### src/rtl/shifter_pipe_if.sv
// Valid/ready operand and result bus for shifter_pipe.
// slave is the shifter side, master is the producer/consumer side.
interface shifter_pipe_if #(
    parameter int unsigned WIDTH = 8
);
    localparam int unsigned SHW = $clog2(WIDTH);

    logic             in_valid;
    logic             in_ready;
    logic [WIDTH-1:0] d_in;
    logic [1:0]       op;
    logic [SHW-1:0]   shamt;
    logic             out_valid;
    logic             out_ready;
    logic [WIDTH-1:0] d_out;
    logic             carry;
    logic             zero;

    modport slave (
        input  in_valid, d_in, op, shamt, out_ready,
        output in_ready, out_valid, d_out, carry, zero
    );

    modport master (
        output in_valid, d_in, op, shamt, out_ready,
        input  in_ready, out_valid, d_out, carry, zero
    );
endinterface

### src/rtl/shifter_pipe.sv
// Two-stage pipelined barrel shifter (LSL/LSR/ASR/ROR) with carry and zero flags
// and a valid/ready handshake on both sides.
module shifter_pipe #(
    parameter int unsigned WIDTH = 8
) (
    input logic           clk,
    input logic           reset_n,
    shifter_pipe_if.slave bus
);
    localparam int unsigned SHW = $clog2(WIDTH);

    typedef enum logic [1:0] {
        OpLsl = 2'b00,
        OpLsr = 2'b01,
        OpAsr = 2'b10,
        OpRor = 2'b11
    } op_e;

    logic             v1_q, v1_d;
    logic [WIDTH-1:0] s1_data_q, s1_data_d;
    logic [1:0]       s1_op_q, s1_op_d;
    logic [SHW-1:0]   s1_shamt_q, s1_shamt_d;
    logic             v2_q, v2_d;
    logic [WIDTH-1:0] s2_data_q, s2_data_d;
    logic             s2_carry_q, s2_carry_d;

    logic             adv2;
    logic             in_ready;
    logic [WIDTH-1:0] src;
    logic [WIDTH-1:0] lvl;
    logic [WIDTH-1:0] shift_res;
    logic             shift_carry;
    logic             fill;
    logic [SHW-1:0]   shamt_m1;

    function automatic logic [WIDTH-1:0] bit_rev(input logic [WIDTH-1:0] x);
        logic [WIDTH-1:0] r;
        for (int i = 0; i < WIDTH; i++) begin
            r[i] = x[WIDTH-1-i];
        end
        return r;
    endfunction

    assign adv2     = !v2_q || bus.out_ready;
    assign in_ready = !v1_q || adv2;

    // Left shifts run through the right-shift network on a bit-reversed operand,
    // so a single log2(WIDTH)-level right-shift/rotate mux chain serves all ops.
    always_comb begin
        src  = (s1_op_q == OpLsl) ? bit_rev(s1_data_q) : s1_data_q;
        fill = (s1_op_q == OpAsr) && s1_data_q[WIDTH-1];
        lvl  = src;
        for (int k = 0; k < SHW; k++) begin
            if (s1_shamt_q[k]) begin
                if (s1_op_q == OpRor) begin
                    lvl = (lvl >> (1 << k)) | (lvl << (WIDTH - (1 << k)));
                end else begin
                    lvl = (lvl >> (1 << k)) | ({WIDTH{fill}} & ~({WIDTH{1'b1}} >> (1 << k)));
                end
            end
        end
        shift_res = (s1_op_q == OpLsl) ? bit_rev(lvl) : lvl;

        // Last bit out is src[shamt-1]; for LSL that maps to d_in[WIDTH-shamt].
        shamt_m1 = s1_shamt_q - SHW'(1);
        if (s1_shamt_q == '0) begin
            shift_carry = 1'b0;
        end else if (s1_op_q == OpRor) begin
            shift_carry = shift_res[WIDTH-1];
        end else begin
            shift_carry = src[shamt_m1];
        end
    end

    always_comb begin
        v1_d       = v1_q;
        s1_data_d  = s1_data_q;
        s1_op_d    = s1_op_q;
        s1_shamt_d = s1_shamt_q;
        v2_d       = v2_q;
        s2_data_d  = s2_data_q;
        s2_carry_d = s2_carry_q;
        if (adv2) begin
            v2_d       = v1_q;
            s2_data_d  = shift_res;
            s2_carry_d = shift_carry;
        end
        if (in_ready) begin
            v1_d       = bus.in_valid;
            s1_data_d  = bus.d_in;
            s1_op_d    = bus.op;
            s1_shamt_d = bus.shamt;
        end
    end

    always_ff @(posedge clk or negedge reset_n) begin
        if (!reset_n) begin
            v1_q       <= 1'b0;
            s1_data_q  <= '0;
            s1_op_q    <= '0;
            s1_shamt_q <= '0;
            v2_q       <= 1'b0;
            s2_data_q  <= '0;
            s2_carry_q <= 1'b0;
        end else begin
            v1_q       <= v1_d;
            s1_data_q  <= s1_data_d;
            s1_op_q    <= s1_op_d;
            s1_shamt_q <= s1_shamt_d;
            v2_q       <= v2_d;
            s2_data_q  <= s2_data_d;
            s2_carry_q <= s2_carry_d;
        end
    end

    assign bus.in_ready  = in_ready;
    assign bus.out_valid = v2_q;
    assign bus.d_out     = s2_data_q;
    assign bus.carry     = s2_carry_q;
    // Gated by v2 so an empty pipe never reports a zero result.
    assign bus.zero      = v2_q && (s2_data_q == '0);
endmodule

### src/flat_wrapper.sv
// flat-port wrapper written by rule: the top's interface ports become plain ports
module shifter_pipe_flat 
#(
    parameter int unsigned WIDTH = 8
)
  (clk, reset_n, bus_in_valid, bus_d_in, bus_op, bus_shamt, bus_out_ready, bus_in_ready, bus_out_valid, bus_d_out, bus_carry, bus_zero);
  shifter_pipe_if #(.WIDTH(WIDTH)) bus_i ();
  input logic clk;
  input logic reset_n;
  input wire logic [$bits(bus_i.in_valid)-1:0] bus_in_valid;
  input wire logic [$bits(bus_i.d_in)-1:0] bus_d_in;
  input wire logic [$bits(bus_i.op)-1:0] bus_op;
  input wire logic [$bits(bus_i.shamt)-1:0] bus_shamt;
  input wire logic [$bits(bus_i.out_ready)-1:0] bus_out_ready;
  output wire logic [$bits(bus_i.in_ready)-1:0] bus_in_ready;
  output wire logic [$bits(bus_i.out_valid)-1:0] bus_out_valid;
  output wire logic [$bits(bus_i.d_out)-1:0] bus_d_out;
  output wire logic [$bits(bus_i.carry)-1:0] bus_carry;
  output wire logic [$bits(bus_i.zero)-1:0] bus_zero;
  assign bus_i.in_valid = bus_in_valid;
  assign bus_i.d_in = bus_d_in;
  assign bus_i.op = bus_op;
  assign bus_i.shamt = bus_shamt;
  assign bus_i.out_ready = bus_out_ready;
  assign bus_in_ready = bus_i.in_ready;
  assign bus_out_valid = bus_i.out_valid;
  assign bus_d_out = bus_i.d_out;
  assign bus_carry = bus_i.carry;
  assign bus_zero = bus_i.zero;
  shifter_pipe #(.WIDTH(WIDTH)) u_core (.clk(clk), .reset_n(reset_n), .bus(bus_i));
endmodule
### config.mk
export PLATFORM = asap7
export DESIGN_NAME = shifter_pipe_flat
export DESIGN_NICKNAME = d
export VERILOG_FILES = /design/src/rtl/shifter_pipe_if.sv /design/src/rtl/shifter_pipe.sv /design/src/flat_wrapper.sv
export SDC_FILE = /design/constraint.sdc
export NUM_CORES = 1
export LEC_CHECK = 0
export ABC_CLOCK_PERIOD_IN_PS = 480
export BUFFER_PORTS_ARGS = -buffer_cell BUFx2_ASAP7_75t_R
export CAP_MARGIN = 25
export CORE_UTILIZATION = 63
export CORNER = TC
export DETAILED_ROUTE_END_ITERATION = 6
export PLACE_DENSITY = 0.92
export SETUP_SLACK_MARGIN = 15.0
export SLEW_MARGIN = 20
export SYNTH_ARGS = -nofsm -noshare
export SYNTH_HDL_FRONTEND = slang
export SYNTH_SLANG_ARGS = --single-unit
### constraint.sdc
# times in ps, capacitances in fF
create_clock -name clk -period 480 [get_ports clk]
set_input_delay 48 -clock clk [delete_from_list [all_inputs] [get_ports clk]]
set_output_delay 48 -clock clk [all_outputs]
set_load 5 [all_outputs]
==> flow_metrics.env <==
export IMPL_status="complete, no violations"
export IMPL_via_count=2348
export IMPL_dieHeight_um=8.92
export IMPL_ioPinCount=29
export IMPL_grt_first_pass_wirelength_um=933
export IMPL_worst_ep_required_time_ps=532
export IMPL_endpoint_kind="flop"
export IMPL_multi_input_area_um2=18.2
export IMPL_cellLeakagePower_nw=20.8
export IMPL_fin_nets=296
export IMPL_rsz0062_at_grt="false"
export IMPL_wl_per_cell_um=1.75
export IMPL_worst_pin_slew_ps=118
export IMPL_grt_overflow_total=0
export IMPL_start_kind="flop"
export IMPL_avgSynthCellArea_um2=0.128
export IMPL_cts_resized=0
export IMPL_hpwlAfterDp_um=444
export IMPL_routed_wirelength_um=573
export IMPL_design_die_area_um2=79.5
export IMPL_grt_usage=0.0911
export IMPL_setup_viol=0
export IMPL_via_per_inst=7.18
export IMPL_cts_sinks=24
export IMPL_area_delta_synth_final_pct=11.2
export IMPL_seq_area_frac_synth=0.302
export IMPL_postCtsHoldBufs=0
export IMPL_ctsLongestPathBuffers=2
export IMPL_tns_ps=0
export IMPL_regArea_um2=9.10
export IMPL_dr_pass1_iters=4
export IMPL_cts_tree="built"
export IMPL_fin_util=0.724
export IMPL_clk_latency_ps=50
export IMPL_p_int_uw=119
export IMPL_post_cts_setup_buffer_count=0
export IMPL_die_w_um=8.92
export IMPL_swShare=0.441
export IMPL_min_period_ps=369
export IMPL_p_switching_uw=94.1
export IMPL_syn_inst=236
export IMPL_drive_gt1_frac=0.289
export IMPL_ir_worst_vdd_mv=1.41
export IMPL_p_per_area_mw_per_mm2=6370
export IMPL_relSlewSlack=0.633
export IMPL_start_util=0.651
export IMPL_yosys_warnings=1
export IMPL_reg2reg_from="u_core.s1_op_q[1]"
export IMPL_max_freq_mhz=2710
export IMPL_slew_viol_final=0
export IMPL_r2r_cells=6
export IMPL_p_clk_frac=0.115
export IMPL_design_core_area_um2=46.3
export IMPL_synth_seq_cells=24
export IMPL_synth_cell_types=36
export IMPL_grt_max_degree=25
export IMPL_final_period_utilization=0.768
export IMPL_nFillCells=238
export IMPL_hp_class="primary input to async pin"
export IMPL_cp_max_fo=23
export IMPL_p_comb_frac=0.533
export IMPL_io_buffers=28
export IMPL_cp_slowest_cell="DFFASRHQNx1"
export IMPL_num_antenna_cells=0
export IMPL_r2r_end="u_core.bus.d_out[6]"
export IMPL_cap_violations=0
export IMPL_htreeDepth=1
export IMPL_rows=25
export IMPL_grt_pass1_vias=2086
export IMPL_cts_inserted_buffers=3
export IMPL_cpPeakStageDelay_ps=114
export IMPL_place_congestion=0.515
export IMPL_clock_skew_final_ps=4.22
export IMPL_critPathArrivalTime_ps=421
export IMPL_p_seq_frac=0.353
export IMPL_path_cells="NAND2x2 > OA211x2 > OA211x2 > AO221x1 > OA21x2 > AO221x1"
export IMPL_first_iter_violations=88
export IMPL_drc=0
export IMPL_path_class="flop to flop"
export IMPL_hold_viol=0
export IMPL_ant_nets=0
export IMPL_cts_root_buf="BUFx2"
export IMPL_r2r_setup_slack_ps=111
export IMPL_clk_pin_slew_ps=41
export IMPL_syn_cell_area_um2=30.1
power groups by stage:
stage,combinational [mW],sequential [mW],clock (mW)
2_1_floorplan,0.101,0.0737,0
3_3_place_gp,0.112,0.0767,0
3_5_place_dp,0.113,0.0771,0
4_1_cts,0.113,0.0753,0.0240
5_1_grt,0.118,0.0760,0.0258
6_report,0.114,0.0752,0.0245
synthesized netlist by cell type:
| cell | number | area [um^2] |
|---|---|---|
| AND2x2 | 13 | 1.14 |
| AND2x4 | 1 | 0.146 |
| AND3x1 | 16 | 1.40 |
| AND4x1 | 7 | 0.714 |
| AO211x2 | 3 | 0.700 |
| AO21x1 | 26 | 2.27 |
| AO221x1 | 9 | 1.31 |
| AO22x1 | 4 | 0.525 |
| AO31x2 | 1 | 0.233 |
| AO32x1 | 3 | 0.350 |
| AOI211x1 | 3 | 0.525 |
| AOI21x1 | 6 | 0.700 |
| AOI22x1 | 1 | 0.146 |
| BUFx12f | 1 | 0.262 |
| BUFx2 | 12 | 0.875 |
| BUFx3 | 2 | 0.175 |
| BUFx4f | 1 | 0.117 |
| BUFx6f | 3 | 0.437 |
| DFFASRHQNx1 | 24 | 9.10 |
| INVx1 | 22 | 0.962 |
| NAND2x1 | 15 | 1.31 |
| NAND2x2 | 1 | 0.146 |
| NOR2x1 | 19 | 1.66 |
| NOR3x1 | 3 | 0.481 |
| OA211x2 | 9 | 1.05 |
| OA21x2 | 9 | 0.919 |
| OA222x2 | 1 | 0.175 |
| OA31x2 | 1 | 0.219 |
| OA33x2 | 2 | 0.292 |
| OAI21x1 | 2 | 0.233 |
| OAI22x1 | 1 | 0.146 |
| OR2x2 | 1 | 0.0875 |
| OR3x1 | 7 | 0.612 |
| OR4x1 | 5 | 0.510 |
| TIEHIx1 | 1 | 0.0437 |
| XNOR2x2 | 1 | 0.160 |
metrics by stage:
step / power (mW) / area [um^2] / hold slack, ps / cells / setup slack (ps)
after global routing: 0.220 / 33.5 / 6.85 / 327 / 102
after global placement: 0.189 / 33.3 / 53.7 / 324 / 122
after detailed placement: 0.190 / 33.3 / 54.4 / 324 / 117
after floorplan: 0.174 / 31.1 / 26.8 / 259 / 175
final: 0.213 / 33.5 / 6.24 / 327 / 111
after CTS: 0.213 / 33.5 / 7.75 / 327 / 115
logic make-up after synthesis:
kind of cell,Yosys count,synth area share
AO/OA/AOI/OAI,81,0.325
XOR/XNOR,1,0.00532
buffers and inverters,41,0.0939
flip-flops,24,0.302
other,1,0.00145
AND/OR/NAND/NOR,88,0.272
area by class of cell:
cell class | instances | share of cell area
timing repair buffer | 34 | 0.0766
clock buffer | 3 | 0.00652
tap | 50 | 0.0435
inverter | 22 | 0.0287
multi-input combinational | 170 | 0.542
tie | 24 | 0.0313
sequential | 24 | 0.271
worst max-delay path, delay by kind of cell, from the launching register on:
kind            cells  cell delay, ps
flops               1             114
compound gates      5             188
simple gates        1              63
flip-flops by register name, summed over array words and instances (netlist names):
| name | cells |
|---|---|
| u_core.bus.carry | 1 |
| u_core.bus.d_out | 8 |
| u_core.v1_q | 1 |
| u_core.s1_data_q | 8 |
| u_core.bus.out_valid | 1 |
| u_core.s1_shamt_q | 3 |
| u_core.s1_op_q | 2 |
worst max-delay path by stage:
stage | start | to
after floorplan | u_core.s1_op_q[1] | u_core.bus.d_out[4]
after global placement | u_core.s1_op_q[1] | u_core.bus.d_out[1]
after detailed placement | u_core.s1_op_q[1] | u_core.bus.d_out[1]
after CTS | u_core.s1_op_q[1] | u_core.bus.d_out[6]
after global routing | u_core.s1_op_q[1] | u_core.bus.d_out[6]
final | u_core.s1_op_q[1] | u_core.bus.d_out[6]
cells in the final DEF, fill, tap and decap left out, drive strengths merged, types with 2 or more instances in the layout:
cell type | netlist | final
AND2 | 14 | 14
AND3 | 16 | 16
AND4 | 7 | 7
AO21 | 26 | 26
AO211 | 3 | 3
AO22 | 4 | 4
AO221 | 9 | 9
AO32 | 3 | 3
AOI21 | 6 | 6
AOI211 | 3 | 3
BUF | 19 | 37
DFFASRHQN | 24 | 24
INV | 22 | 22
NAND2 | 16 | 16
NOR2 | 19 | 19
NOR3 | 3 | 3
OA21 | 9 | 9
OA211 | 9 | 9
OA33 | 2 | 2
OAI21 | 2 | 2
OR3 | 7 | 7
OR4 | 5 | 5
TIEHI | 1 | 24
layer usage:
metal	routed length [um]	global-route usage
M7	0	0
M6	0	0
M5	14	0.0192
M4	64	0.0257
M3	306	0.206
M2	187	0.186
Note: power is estimated with default switching activity, not from simulation.
